==> config.mk <==
export PLATFORM = ihp-sg13g2
export DESIGN_NAME = cipher_stream_ctrl
export DESIGN_NICKNAME = d
export VERILOG_FILES = /design/src/rtl/cipher_stream_ctrl.sv
export SDC_FILE = /design/constraint.sdc
export NUM_CORES = 1
export LEC_CHECK = 0
export ABC_AREA = 1
export BUFFER_PORTS_ARGS = -buffer_cell sg13g2_buf_2
export CAP_MARGIN = 20
export CORE_MARGIN = 20
export CORE_UTILIZATION = 38
export CTS_BUF_LIST = sg13g2_buf_16
export DETAILED_ROUTE_END_ITERATION = 10
export PLACE_DENSITY = 0.57
export SLEW_MARGIN = 20
export SYNTH_ARGS = -nofsm -noshare
export SYNTH_HDL_FRONTEND = slang
export SYNTH_SLANG_ARGS = --single-unit
==> constraint.sdc <==
create_clock -name clk -period 1.45 [get_ports clk]
set_input_delay 0.145 -clock clk [delete_from_list [all_inputs] [get_ports clk]]
set_output_delay 0.145 -clock clk [all_outputs]
set_load 0.02 [all_outputs]
==> src/rtl/cipher_stream_ctrl.sv <==
// Sequences the LFSR/S-box/P-box cipher datapath: accepts samples, drives load/step/enable strobes, re-seeds per frame.
// Latency PIPE_DEPTH cycles from accept to out_valid; an output stall freezes the whole pipeline and deasserts in_ready.
module cipher_stream_ctrl #(
    parameter int FRAME_LEN  = 256,
    parameter int PIPE_DEPTH = 3
) (
    input  logic       clk,
    input  logic       rst,
    input  logic       start,
    input  logic       stop,
    input  logic [7:0] key,
    input  logic       in_valid,
    output logic       in_ready,
    output logic       out_valid,
    input  logic       out_ready,
    output logic       pipe_en,
    output logic       lfsr_load,
    output logic [7:0] lfsr_seed,
    output logic       lfsr_step,
    output logic [7:0] frame_idx,
    output logic       frame_done,
    output logic       busy
);

    localparam int CNT_W = $clog2(FRAME_LEN + 1);
    localparam logic [CNT_W-1:0] LAST_CNT = CNT_W'(FRAME_LEN - 1);

    typedef enum logic [2:0] {
        S_IDLE,
        S_SEED,
        S_RUN,
        S_REKEY,
        S_DRAIN
    } state_t;

    state_t                r_state;
    state_t                w_state_nxt;
    logic [PIPE_DEPTH-1:0] r_vld;
    logic [PIPE_DEPTH-1:0] w_vld_nxt;
    logic [CNT_W-1:0]      r_sample_cnt;
    logic [7:0]            r_frame_idx;
    logic [7:0]            r_key_q;
    logic [7:0]            r_lfsr_seed;
    logic                  r_stop_pend;

    logic                  w_out_valid;
    logic                  w_pipe_en;
    logic                  w_in_ready;
    logic                  w_accept;
    logic                  w_frame_end;
    logic [7:0]            w_frame_nxt;

    // An all-zero seed would lock the LFSR in its zero state.
    function automatic logic [7:0] guard_seed(input logic [7:0] s);
        return (s == 8'h00) ? 8'h01 : s;
    endfunction

    assign w_out_valid = r_vld[PIPE_DEPTH-1];
    assign w_pipe_en   = (r_state != S_IDLE) && (!w_out_valid || out_ready);
    assign w_in_ready  = (r_state == S_RUN) && w_pipe_en && !r_stop_pend;
    assign w_accept    = in_valid && w_in_ready;
    assign w_frame_end = w_accept && (r_sample_cnt == LAST_CNT);
    assign w_frame_nxt = r_frame_idx + 8'd1;

    always_comb begin
        w_vld_nxt = r_vld;
        if (w_pipe_en) begin
            w_vld_nxt[0] = w_accept;
            for (int i = 1; i < PIPE_DEPTH; i++) begin
                w_vld_nxt[i] = r_vld[i-1];
            end
        end
    end

    always_comb begin
        w_state_nxt = r_state;
        case (r_state)
            S_IDLE:  if (start) w_state_nxt = S_SEED;
            S_SEED:  w_state_nxt = (r_stop_pend || stop) ? S_DRAIN : S_RUN;
            S_RUN: begin
                if (w_frame_end)  w_state_nxt = S_REKEY;
                else if (stop)    w_state_nxt = S_DRAIN;
            end
            S_REKEY: w_state_nxt = (r_stop_pend || stop) ? S_DRAIN : S_RUN;
            S_DRAIN: if (w_vld_nxt == '0) w_state_nxt = S_IDLE;
            default: w_state_nxt = S_IDLE;
        endcase
    end

    always_ff @(posedge clk or negedge rst) begin
        if (!rst) begin
            r_state      <= S_IDLE;
            r_vld        <= '0;
            r_sample_cnt <= '0;
            r_frame_idx  <= 8'h00;
            r_key_q      <= 8'h00;
            r_lfsr_seed  <= 8'h00;
            r_stop_pend  <= 1'b0;
        end else begin
            r_state <= w_state_nxt;
            r_vld   <= w_vld_nxt;
            if (r_state == S_IDLE) begin
                if (start) begin
                    r_key_q      <= key;
                    r_frame_idx  <= 8'h00;
                    r_sample_cnt <= '0;
                    r_lfsr_seed  <= guard_seed(key);
                    r_stop_pend  <= stop;
                end
            end else begin
                // Frame bookkeeping advances on the closing accept so REKEY already shows the new frame.
                if (w_frame_end) begin
                    r_frame_idx  <= w_frame_nxt;
                    r_sample_cnt <= '0;
                    r_lfsr_seed  <= guard_seed(r_key_q ^ w_frame_nxt);
                end else if (w_accept) begin
                    r_sample_cnt <= r_sample_cnt + CNT_W'(1);
                end
                if (r_state == S_DRAIN && w_state_nxt == S_IDLE) begin
                    r_stop_pend <= 1'b0;
                end else if (stop) begin
                    r_stop_pend <= 1'b1;
                end
            end
        end
    end

    assign in_ready   = w_in_ready;
    assign out_valid  = w_out_valid;
    assign pipe_en    = w_pipe_en;
    assign lfsr_load  = (r_state == S_SEED) || (r_state == S_REKEY);
    assign lfsr_seed  = r_lfsr_seed;
    assign lfsr_step  = w_accept;
    assign frame_idx  = r_frame_idx;
    assign frame_done = (r_state == S_REKEY);
    assign busy       = (r_state != S_IDLE);

endmodule

Yosys cells after proc, flatten, opt, wreduce, memory -nomap -nowiden --
Cells that the tools add are included.
Word-level totals: bits in registers 40, bits of input ports 14, output and inout bits 23, word-level logic and storage cells 64
Cells by class: add/subtract/negate cells 2, equal/unequal tests 6, multiplexer cells 23, bitwise gates (word level) 1, reductions and logical operators 25
Operator list (count):
- 2-to-1 mux 8 bit | 8
- 2-to-1 mux 9 bit | 4
- 2-to-1 mux 3 bit | 6
- zero test 8 bit | 2
- one-hot mux 3 bit (4 select lines) | 1
- adder 9 x 1 -> 9 bit (second input constant) | 1
- equality test 9 x 8 -> 1 bit (second input constant) | 1
- zero test 3 bit | 3
- nonzero test 3 bit | 3
- adder 8 x 1 -> 8 bit (second input constant) | 1
- AND reduction 2 bit | 4
- bitwise XOR 8 bit | 1
- equality test 3 x 2 -> 1 bit (second input constant) | 2
- logical AND 1 bit | 6
- 2-to-1 mux 1 bit | 4
- equality test 3 x 1 -> 1 bit (second input constant) | 1
- equality test 3 bit (second input constant) | 1
- logical OR 1 bit | 3
- zero test 1 bit | 2
- inequality test 2 bit (second input constant) | 1
- nonzero test 2 bit | 1
- OR reduction 2 bit | 1

Longest topological paths before layout --
Gate-level depths: netlist (run 1).
depth after elaboration 14, mapped depth 14, gate-level depth less buffers 14

Least setup slack after synthesis (run 1) --
No wires, ideal clock.
path type register to register, start point register r_state[2], end point register r_lfsr_seed[6] (netlist: lfsr_seed[6]), library setup time 0.128 ns, arrival 1.134 ns, data required time 1.322 ns, slack 0.188 ns, stages on the path, launching flop included 9, path buffers 1, clock period less this slack 1.262 ns, cell sequence dfrbpq_1 nor3_2 nand4_1 nor3_2 nand2_2 nand2_2 inv_4 buf_8 o21ai_1
On the way: cells in the longest elaborated chain, start to end 8, elaborated cells between the ends (all ways) 12, classes of those cells 2 x eq/ne; 1 x mux; 9 x reduce/logical
RTL lines:
- start: declaration | line 36 | state_t r_state;
- start signal: assignment | line 100 | r_state <= w_state_nxt;
- nonzero test 3 bit | line 59 | assign w_pipe_en = (r_state != S_IDLE) && (!w_out_valid || out_ready);
- logical AND 1 bit | line 59
- logical AND 1 bit (2 in a row) | line 60 | assign w_in_ready = (r_state == S_RUN) && w_pipe_en && !r_stop_pend;
- logical AND 1 bit | line 61 | assign w_accept = in_valid && w_in_ready;
- logical AND 1 bit | line 62 | assign w_frame_end = w_accept && (r_sample_cnt == LAST_CNT);
- nonzero test 2 bit (no source line)
- AND reduction 2 bit (no source line)
- end signal: assignment | line 107 | r_lfsr_seed <= guard_seed(key);
- end signal: assignment | line 115 | r_lfsr_seed <= guard_seed(r_key_q ^ w_frame_nxt);
- end: declaration | line 43 | logic [7:0] r_lfsr_seed;
Several ways; a longest one is shown, not always the timed one. A chain may end at the register's enable or synchronous reset.

Worst setup path after layout (run 1) --
start point register r_sample_cnt[1], end point register r_lfsr_seed[1] (netlist: lfsr_seed[1])
On the way: cells in the longest elaborated chain, start to end 4
RTL lines:
- start: declaration | line 40 | logic [CNT_W-1:0] r_sample_cnt;
- start signal: assignment | line 117 | r_sample_cnt <= r_sample_cnt + CNT_W'(1);
- equality test 9 x 8 -> 1 bit | line 62
- logical AND 1 bit | line 62
- nonzero test 2 bit (no source line)
- AND reduction 2 bit (no source line)
Every way passes these cells.

==> metrics.yaml, run 1 <==
status:
  status: "finished, final reports clean"
cells_and_area:
  final_area_sq_mm: 0.004589
  fin_util_pct: 49.35
  num-fill-cells: 552
  finalNetCount: 326
  area_growth_pct: 24.09
  drive_gt1_share_pct: 21.29
  insertedDiodeCount: 0
  fin_cells: 310
placed_design:
  place_inst: 292
  gp_congestion: 0.4916
  io_buffers: 36
  dpl_cell_area_sq_mm: 0.004101
  dpl.hpwl_mm: 5.538
  pre_cts_ws_ns: 0.08013
synthesis:
  synth_area_leader_cell: "dfrbpq_1"
  synth_area_sq_mm: 0.003698
  ys_top_cells_by_area: "dfrbpq_1, nand2_1, o21ai_1, a21oi_1, nor2_1"
  synth_most_common_cell: "nand2_1"
  synth_common_cells: "nand2_1, dfrbpq_1, inv_1, nor2_1, o21ai_1"
  avgSynthCellArea_sq_um: 15.28
  synth-seq-area-share_pct: 52.99
  synth_cells: 242
  synth_fp_nets: 256
  yosysTopAreaCellShare_pct: 52.99
  yosys_warnings: 1
  ys_types: 24
  synthFlopType: "dfrbpq_1"
  ys_seq_elements: 40
sta:
  maxSlewViolCount: 0
  final.setup_skew_ns: 0.004275
  finalCritPeriodShare_pct: 92.76
  fin_ws_ns: 0.1049
  hold_viol: 0
  setup_viol: 0
  fanout_violations: 0
  fin_tns_setup_ns: 0
  hold_ws_ns: 0.1811
  final.min_clock_period_ns: 1.345
  worstMarginPinSlew_ns: 0.2413
  max_slew_margin_pct: 90.38
  fmax_ghz: 0.7435
setup_path:
  startpoint: "r_sample_cnt[1]$_DFFE_PN0P_"
  cp.required_ns: 1.48
  reg2reg_from: "r_sample_cnt[1]$_DFFE_PN0P_"
  setup.worst_path.end_class: "flip-flop"
  cp_slowest_stage_delay_ns: 0.19
  cp.arrival_ns: 1.38
  r2r_end: "lfsr_seed[1]$_DFFE_PN0P_"
  critPathKind: "reg -> reg"
  critical-path-top-delay-family: "simple AND/OR/NAND/NOR gates"
  path_max_fanout: 8
  crit_top_cell: "nand2_2"
  cp.buffers_inverters: 2
  crit_slowest_cell: "dfrbpq_1"
  crit_path_start_kind: "flip-flop"
  crit_chain: "nand2_2 -> inv_2 -> nand2_2 -> nor2_2 -> nand2_2 -> nor2_2 -> nand2_2 -> nor3_2 -> nand2_2 -> nand2_2 -> buf_2 -> nor2_1 -> a21oi_1"
  r2r_cells: 13
  r2r_slack_ns: 0.10
floorplan:
  tap_cells: 0
  num_io_pins: 37
  die_w_um: 138.6
  die_h_um: 138.6
  start_util_pct: 39.77
  fp-row-count: 25
  die_area_sq_mm: 0.01922
  core_sq_mm: 0.009299
global_route:
  antenna_found_initial: 0
  metal2_usage_pct: 12.25
  grtUsageTotal_pct: 5.170
  use_metal3_pct: 8.826
  grt_pass1_wl_mm: 10.90
  grtUsagemetal4_pct: 0
  overflow: 0
  top_usage_layer: "Metal2"
  first_global_vias: 1788
  grt_max_degree: 9
pwr:
  p_per_area_mw_per_mm2: 929.6
  power_mw: 4.266
  cellLeakagePower_nw: 320.2
  ir_drop_mv: 8.838
run:
  drv_cap: 0
detailed_routing:
  vias: 1766
  drt_iter0_drc: 69
  final_antenna_net_count: 0
  wire_per_inst_um: 22.48
  wl_mm: 6.970
  first_pass_iters: 4
  via_per_inst: 5.697
  drc: 0
clock_tree:
  htreeDepth: 3
  clk_pin_slew_ns: 0.02
  cts_tree: "built"
  cts_sinks: 40
  clk-insertion-delay-late_ns: 0.16
  cts_buffer_depth: 2
  numCtsBuffers: 9
  cts_root_buffer: "buf_16"
min_path:
  min_to: "r_key_q[3]$_DFFE_PN0P_"
  min_path_type: "in -> reg"
  min_delay_path_depth: 3
  holdCritStartpoint: "key[3]"
==> how the worst max path moves through the flow <==
stage                               end  slack [ns]  cells past startpoint
2_1_floorplan  lfsr_seed[6]$_DFFE_PN0P_        0.19                      8
3_3_place_gp   lfsr_seed[0]$_DFFE_PN0P_        0.12                     10
3_5_place_dp   lfsr_seed[1]$_DFFE_PN0P_        0.08                     13
4_1_cts                            busy        0.05                      5
5_1_grt        lfsr_seed[7]$_DFFE_PN0P_      -0.003                      9
6_report       lfsr_seed[1]$_DFFE_PN0P_        0.10                     13
==> cells in the final DEF, fill, tap and decap left out, drive strengths merged <==
cell	count
inv	29
nand2b	4
xor2	1
a21o	1
o21ai	26
nor3	7
nor2	28
dfrbpq	40
nor2b	3
buf	73
mux2	1
xnor2	7
and3	1
nand2	51
nand4	6
nor4	2
a21oi	22
nand3	8
==> flip-flops by register name, indices dropped and copies added (netlist names) <==
register,count
lfsr_seed,8
r_key_q,8
frame_idx,8
r_sample_cnt,9
r_state,3
r_vld,3
r_stop_pend,1
==> power breakdown <==
part / switching, mW / internal, mW
Clock: 0.344 / 0.899
Combinational: 0.601 / 0.362
Sequential: 0.127 / 1.93
Total: 1.07 / 3.19
==> layer usage <==
| layer | part of all wire [%] | wire length (um) |
|---|---|---|
| Metal2 | 53 | 3665 |
| Metal4 | 0.72 | 50 |
| Metal5 | 0 | 0 |
| Metal3 | 47 | 3253 |
==> kinds of logic (layout without fill, tap and decap cells) <==
family                 count (synthesis)  in the layout  synth area share, %
AO/OA/AOI/OAI                         49             49                12.12
XOR/XNOR                               8              8                3.140
buffers and inverters                 34            102                6.477
flip-flops                            40             40                52.99
multiplexers                           1              1               0.4907
AND/OR/NAND/NOR                      110            110                24.78
==> area by class of cell <==
type                       count  area, sq um  share of cell area [%]
inverter                      29        170.6                   3.717
timing repair buffer          64        540.7                   11.78
clock buffer                   9        408.2                   8.897
multi-input combinational    168         1510                   32.90
sequential                    40         1960                   42.70
==> worst min-delay path: stages <==
cell	delay [ns]
buf_2	0.07
nand2_1	0.04
o21ai_1	0.05
==> timing repair <==
item | in CTS | in global routing
hold buffers | 0 | 0
resized for setup | 0 | 3
setup buffers | 0 | 9
setup endpoints to repair | 0 | 12
(Power assumes the default switching activity.)
==> run 2: changes to the inputs <==
--- a/config.mk
+++ b/config.mk
@@ -12,6 +12,7 @@
 export CORE_UTILIZATION = 38
 export CTS_BUF_LIST = sg13g2_buf_16
 export DETAILED_ROUTE_END_ITERATION = 10
+export GPL_TIMING_DRIVEN = 0
 export PLACE_DENSITY = 0.57
 export SLEW_MARGIN = 20
 export SYNTH_ARGS = -nofsm -noshare
==> metrics.yaml, run 2 (synthesized netlist as in run 1, its figures left out) <==
floorplan:
  num_io_pins: 37  # unchanged
  start_util_pct: 39.77  # unchanged
  die_w_um: 138.6  # unchanged
  tap_cells: 0  # unchanged
  fp-row-count: 25  # unchanged
  die_area_sq_mm: 0.01922  # unchanged
  die_h_um: 138.6  # unchanged
  core_sq_mm: 0.009299  # unchanged
detailed_routing:
  wl_mm: 7.162  # was 6.970 mm
  wire_per_inst_um: 22.66  # was 22.48 um
  first_pass_iters: 4  # unchanged
  drc: 0  # unchanged
  vias: 1744  # was 1766
  final_antenna_net_count: 0  # unchanged
  drt_iter0_drc: 75  # was 69
  via_per_inst: 5.519  # was 5.697
cells_and_area:
  finalNetCount: 332  # was 326
  mostFrequentLayoutCell: "nand2_1"  # unchanged
  drive_gt1_share_pct: 20.89  # was 21.29%
  largest_register_ffs: 9  # unchanged
  insertedDiodeCount: 0  # unchanged
  fin_util_pct: 50.42  # was 49.35%
  top_register: "r_sample_cnt"  # unchanged
  final_cell_mix: "nand2_1, dfrbpq_1, buf_2, buf_1"  # was nand2_1, buf_2, dfrbpq_1
  final_area_sq_mm: 0.004688  # was 0.004589 sq mm
  area_growth_pct: 26.79  # was 24.09%
sta:
  final.setup_skew_ns: 0.002858  # was 0.004275 ns
  fmax_ghz: 0.7268  # was 0.7435 GHz
  fin_ws_ns: 0.07404  # was 0.1049 ns
  hold_ws_ns: 0.1698  # was 0.1811 ns
  worstMarginPinSlew_ns: 0.2498  # was 0.2413 ns
  hold_viol: 0  # unchanged
  max_slew_margin_pct: 90.04  # was 90.38%
  fin_tns_setup_ns: 0  # unchanged
  setup_viol: 0  # unchanged
  finalCritPeriodShare_pct: 94.89  # was 92.76%
  maxSlewViolCount: 0  # unchanged
  fanout_violations: 0  # unchanged
  final.min_clock_period_ns: 1.376  # was 1.345 ns
setup_path:
  setup.worst_path.end_class: "flip-flop"  # unchanged
  cp_slowest_stage_delay_ns: 0.19  # about the same
  crit_path_start_kind: "flip-flop"  # unchanged
  cp.buffers_inverters: 4  # was 2
  path_max_fanout: 8  # unchanged
  crit_slowest_cell: "dfrbpq_2"  # was dfrbpq_1
  r2r_end: "frame_idx[7]$_DFFE_PN0P_"  # was lfsr_seed[1]$_DFFE_PN0P_
  critPathKind: "reg -> reg"  # unchanged
  cp.arrival_ns: 1.40  # was 1.38 ns
  cp.required_ns: 1.47  # was 1.48 ns
  crit_top_cell: "nand2_2"  # unchanged
  r2r_cells: 15  # was 13
  crit_chain: "nand2_2 -> inv_2 -> nand2_2 -> nor2_2 -> nand2_2 -> nor2_2 -> nand2_2 -> nor3_2 -> nand2_2 -> nand2_2 -> inv_4 -> buf_8 -> buf_8 -> nand2_1 -> o21ai_1"  # was nand2_2 -> inv_2 -> nand2_2 -> nor2_2 -> nand2_2 -> nor2_2 -> nand2_2 -> nor3_2 -> nand2_2 -> nand2_2 -> buf_2 -> nor2_1 -> a21oi_1
  r2r_slack_ns: 0.07  # was 0.10 ns
  critical-path-top-delay-family: "simple AND/OR/NAND/NOR gates"  # unchanged
  reg2reg_from: "r_sample_cnt[0]$_DFFE_PN0P_"  # was r_sample_cnt[1]$_DFFE_PN0P_
global_route:
  overflow: 0  # unchanged
  first_global_vias: 1818  # was 1788
  antenna_found_initial: 0  # unchanged
  grt_max_degree: 9  # unchanged
  grt_pass1_wl_mm: 11.12  # was 10.90 mm
  grtUsageTotal_pct: 5.222  # was 5.170%
clock_tree:
  cts_tree: "built"  # unchanged
  cts_buffer_depth: 2  # unchanged
  numCtsBuffers: 9  # unchanged
  cts_root_buffer: "buf_16"  # unchanged
  htreeDepth: 3  # unchanged
  hold_buffers: 0  # unchanged
  clk-insertion-delay-late_ns: 0.16  # about the same
  clk_pin_slew_ns: 0.02  # about the same
  cts_sinks: 40  # unchanged
placed_design:
  dpl_cell_area_sq_mm: 0.004104  # was 0.004101 sq mm
  gp_congestion: 0.4893  # was 0.4916
  pre_cts_ws_ns: -0.2701  # was 0.08013 ns
  dpl.hpwl_mm: 5.538  # about the same
  io_buffers: 36  # unchanged
min_path:
  min_to: "r_key_q[3]$_DFFE_PN0P_"  # unchanged
  min_path_type: "in -> reg"  # unchanged
  holdCritStartpoint: "key[3]"  # unchanged
  min_delay_path_depth: 3  # unchanged
run:
  drv_cap: 0  # unchanged
pwr:
  cellLeakagePower_nw: 315.0  # was 320.2 nW
  p_per_area_mw_per_mm2: 928.4  # was 929.6 mW/mm^2
  ir_drop_mv: 7.844  # was 8.838 mV
status:
  status: "finished, final reports clean"  # unchanged
-- run 2: cell count changes in the layout (fill, tap and decap cells not counted) --
| cell | delta |
|---|---|
| dfrbpq_2 | +2 |
| buf_8 | +4 |
| dfrbpq_1 | -2 |
| buf_2 | -5 |
| buf_1 | +7 |
| nand2_2 | -1 |
| nand2_1 | +1 |
-- run 2: repair_timing --
item,in CTS,in global routing
pin swaps,3,7
gates resized for setup,3,7
endpoints found under the hold margin,0,0
setup endpoints to repair,26,21
setup buffers,4,14
-- run 2: report_power, final --
part,internal (mW),switching (mW)
logic,0.428,0.631
registers,1.93,0.110
clock network,0.900,0.350
total,3.26,1.09
-- run 2: per-layer routing --
metal,GRT usage [%],wire length (um)
Metal4,0,107
Metal3,8.807,3351
Metal2,12.51,3704
Metal5,0,0
-- run 2: area by class of cell --
type / instances / area [sq um]
multi-input combinational: 168 / 1506
sequential: 40 / 1963
clock buffer: 9 / 408.2
inverter: 29 / 170.6
buffer: 5 / 68.95
fill: 553 / 4610
timing repair buffer: 65 / 571.5
-- run 2: worst register-to-register path, delay by kind of cell, from the launching register on --
| kind | cells | stage delay [ns] |
|---|---|---|
| AND/OR/NAND/NOR | 10 | 0.75 |
| buffers and inverters | 4 | 0.25 |
| flip-flops | 1 | 0.19 |
| AO/OA/AOI/OAI | 1 | 0.07 |
-- run 2: how the worst max path moves through the flow --
| stage | start | depth (start not counted) | slack (ns) | to |
|---|---|---|---|---|
| 6_report | r_sample_cnt[0]$_DFFE_PN0P_ | 15 | 0.07 | frame_idx[7]$_DFFE_PN0P_ |
| 5_1_grt | r_sample_cnt[0]$_DFFE_PN0P_ | 15 | -0.03 | frame_idx[7]$_DFFE_PN0P_ |
| 4_1_cts | r_sample_cnt[0]$_DFFE_PN0P_ | 14 | 0.005 | lfsr_seed[6]$_DFFE_PN0P_ |
| 3_5_place_dp | r_state[2]$_DFF_PN0_ | 9 | -0.27 | lfsr_seed[6]$_DFFE_PN0P_ |
| 3_3_place_gp | r_state[2]$_DFF_PN0_ | 9 | -0.12 | frame_idx[7]$_DFFE_PN0P_ |
| 2_1_floorplan | r_state[2]$_DFF_PN0_ | 8 | 0.19 | lfsr_seed[6]$_DFFE_PN0P_ |
-- run 2: per-stage QoR --
| stage | std cells | power, mW |
|---|---|---|
| after global placement | 278 | 3.008 |
| after detailed placement | 289 | 3.051 |
| final | 316 | 4.353 |
| after global routing | 316 | 4.567 |
| after floorplan | 242 | 2.689 |
| after CTS | 302 | 4.342 |
==> run 3: changes to the inputs <==
--- a/config.mk
+++ b/config.mk
@@ -13,7 +13,6 @@
 export CTS_BUF_LIST = sg13g2_buf_16
 export DETAILED_ROUTE_END_ITERATION = 10
 export GPL_TIMING_DRIVEN = 0
-export PLACE_DENSITY = 0.57
 export SLEW_MARGIN = 20
 export SYNTH_ARGS = -nofsm -noshare
 export SYNTH_HDL_FRONTEND = slang
==> metrics.yaml, run 3 (synthesized netlist as in run 1, its figures left out) <==
pwr:
  internal_power_mw: 3.261  # about the same
  p_per_area_mw_per_mm2: 926.4  # was 928.4 mW/mm^2
  power_switching_mw: 1.092  # about the same
  cellLeakagePower_nw: 316.1  # was 315.0 nW
  power_frac_seq_pct: 47.0  # was 46.9%
  power_mw: 4.353  # about the same
  p_sw_share_pct: 25.08  # was 25.09%
  combPwrFrac_pct: 24.3  # about the same
  power_frac_clock_pct: 28.7  # about the same
  ir_drop_mv: 9.144  # was 7.844 mV
cells_and_area:
  insertedDiodeCount: 0  # unchanged
  top_register: "r_sample_cnt"  # unchanged
  finalNetCount: 333  # was 332
  fin_util_pct: 50.54  # was 50.42%
  mostFrequentLayoutCell: "nand2_1"  # unchanged
  area_growth_pct: 27.09  # was 26.79%
  fin_cells: 317  # was 316
  final_cell_mix: "nand2_1, buf_2, dfrbpq_1, buf_1"  # was nand2_1, dfrbpq_1, buf_2, buf_1
  largest_register_ffs: 9  # unchanged
  drive_gt1_share_pct: 21.45  # was 20.89%
detailed_routing:
  metal4_length_um: 66  # was 107 um
  via_per_inst: 5.634  # was 5.519
  final_antenna_net_count: 0  # unchanged
  first_pass_iters: 4  # unchanged
  wl_mm: 7.175  # was 7.162 mm
  wl_metal3_mm: 3.186  # was 3.351 mm
  wire_per_inst_um: 22.63  # was 22.66 um
  drc: 0  # unchanged
  drt_iter0_drc: 67  # was 75
  metal2_length_mm: 3.922  # was 3.704 mm
  vias: 1786  # was 1744
setup_path:
  critPathKind: "reg -> reg"  # unchanged
  setup.worst_path.end_class: "flip-flop"  # unchanged
  cp.required_ns: 1.48  # was 1.47 ns
  r2r_slack_ns: 0.06  # was 0.07 ns
  crit_path_start_kind: "flip-flop"  # unchanged
  cp.arrival_ns: 1.42  # was 1.40 ns
  path_max_fanout: 8  # unchanged
  r2r_end: "lfsr_seed[6]$_DFFE_PN0P_"  # was frame_idx[7]$_DFFE_PN0P_
  reg2reg_from: "r_state[1]$_DFF_PN0_"  # was r_sample_cnt[0]$_DFFE_PN0P_
  startpoint: "r_state[1]$_DFF_PN0_"  # was r_sample_cnt[0]$_DFFE_PN0P_
  critical_path.endpoint: "lfsr_seed[6]$_DFFE_PN0P_"  # was frame_idx[7]$_DFFE_PN0P_
  r2r_cells: 11  # was 15
floorplan:
  start_util_pct: 39.77  # unchanged
  num_io_pins: 37  # unchanged
  fp-row-count: 25  # unchanged
  core_sq_mm: 0.009299  # unchanged
  tap_cells: 0  # unchanged
  die_h_um: 138.6  # unchanged
  die_area_sq_mm: 0.01922  # unchanged
  die_w_um: 138.6  # unchanged
sta:
  fanout_violations: 0  # unchanged
  fmax_ghz: 0.7194  # was 0.7268 GHz
  hold_viol: 0  # unchanged
  final.min_clock_period_ns: 1.390  # was 1.376 ns
  finalCritPeriodShare_pct: 95.87  # was 94.89%
  maxSlewViolCount: 0  # unchanged
  setup_viol: 0  # unchanged
  worstMarginPinSlew_ns: 0.2759  # was 0.2498 ns
  hold_ws_ns: 0.1801  # was 0.1698 ns
  fin_tns_setup_ns: 0  # unchanged
  max_slew_margin_pct: 89.00  # was 90.04%
  final.setup_skew_ns: 0.002693  # was 0.002858 ns
clock_tree:
  htreeDepth: 3  # unchanged
  clk-insertion-delay-late_ns: 0.16  # about the same
  cts_tree: "built"  # unchanged
  cts_sinks: 40  # unchanged
  numCtsBuffers: 9  # unchanged
  clk_pin_slew_ns: 0.02  # about the same
  cts_root_buffer: "buf_16"  # unchanged
  cts_buffer_depth: 2  # unchanged
  hold_buffers: 0  # unchanged
placed_design:
  dpl.hpwl_mm: 5.416  # was 5.538 mm
  io_buffers: 36  # unchanged
  place_inst: 290  # was 289
  gp_congestion: 0.4814  # was 0.4893
status:
  status: "finished, final reports clean"  # unchanged
global_route:
  grt_pass1_wl_mm: 11.10  # was 11.12 mm
  first_global_vias: 1841  # was 1818
  grt_max_degree: 9  # unchanged
  antenna_found_initial: 0  # unchanged
  overflow: 0  # unchanged
  grtUsageTotal_pct: 5.186  # was 5.222%
run:
  drv_cap: 0  # unchanged
min_path:
  min_path_type: "in -> reg"  # unchanged
## run 3: cell types whose count changed in the layout (fill, tap and decap cells not counted), sizes merged
cell  previous run  this run
buf             79        80
## run 3: final cells by class
type | count | area [sq um]
fillers | 542 | 4600
flip-flops and latches | 40 | 1965
multi-input cells | 168 | 1506
repair buffers | 66 | 580.6
clock buffers | 9 | 408.2
inverters | 29 | 170.6
plain buffers | 5 | 68.95
## run 3: critical path: stages, from the launching register on
cell and delay, ns:
dfrbpq_1 0.21, inv_4 0.04, nor3_2 0.14, nand4_1 0.16, buf_1 0.12, nor3_2 0.13
nand2_2 0.08, nand2_2 0.08, inv_4 0.05, buf_8 0.08, buf_8 0.08, o21ai_1 0.09
## run 3: per-layer routing
layer | track usage [%] | part of all wire, %
Metal2 | 12.90 | 55
Metal3 | 8.388 | 44
Metal4 | 0 | 0.92
Metal5 | 0 | 0
## run 3: how the worst min path moves through the flow
stage	start	to	slack, ns	depth (start not counted)
floorplan	rst	frame_idx[0]$_DFFE_PN0P_	0.24	0
global placement	lfsr_seed[7]$_DFFE_PN0P_	lfsr_seed[7]$_DFFE_PN0P_	0.28	2
detailed placement	lfsr_seed[6]$_DFFE_PN0P_	lfsr_seed[6]$_DFFE_PN0P_	0.28	2
CTS	key[3]	r_key_q[3]$_DFFE_PN0P_	0.17	3
global route	key[3]	r_key_q[3]$_DFFE_PN0P_	0.18	3
finish	key[3]	r_key_q[3]$_DFFE_PN0P_	0.18	3
## run 3: repair_timing
item	in CTS	in global routing
pin swaps	4	6
setup buffers	7	12
endpoints found under the setup margin	26	18
resized for setup	3	8
## run 3: through the flow
| step | setup WS (ns) | cell area (sq um) |
|---|---|---|
| final | 0.05990 | 4699 |
| after global routing | -0.01357 | 4699 |
| after CTS | 0.006539 | 4581 |
| after detailed placement | -0.3004 | 4111 |
| after global placement | -0.1345 | 4024 |
| after floorplan | 0.1880 | 3698 |
## run 3: power groups by stage
stage          Clock, mW  Combinational [mW]  Sequential [mW]
2_1_floorplan          0               0.587             2.10
3_3_place_gp           0               0.954             2.05
3_5_place_dp           0               0.997             2.05
4_1_cts             1.26                1.03             2.05
5_1_grt             1.31                1.17             2.07
6_report            1.25                1.06             2.05
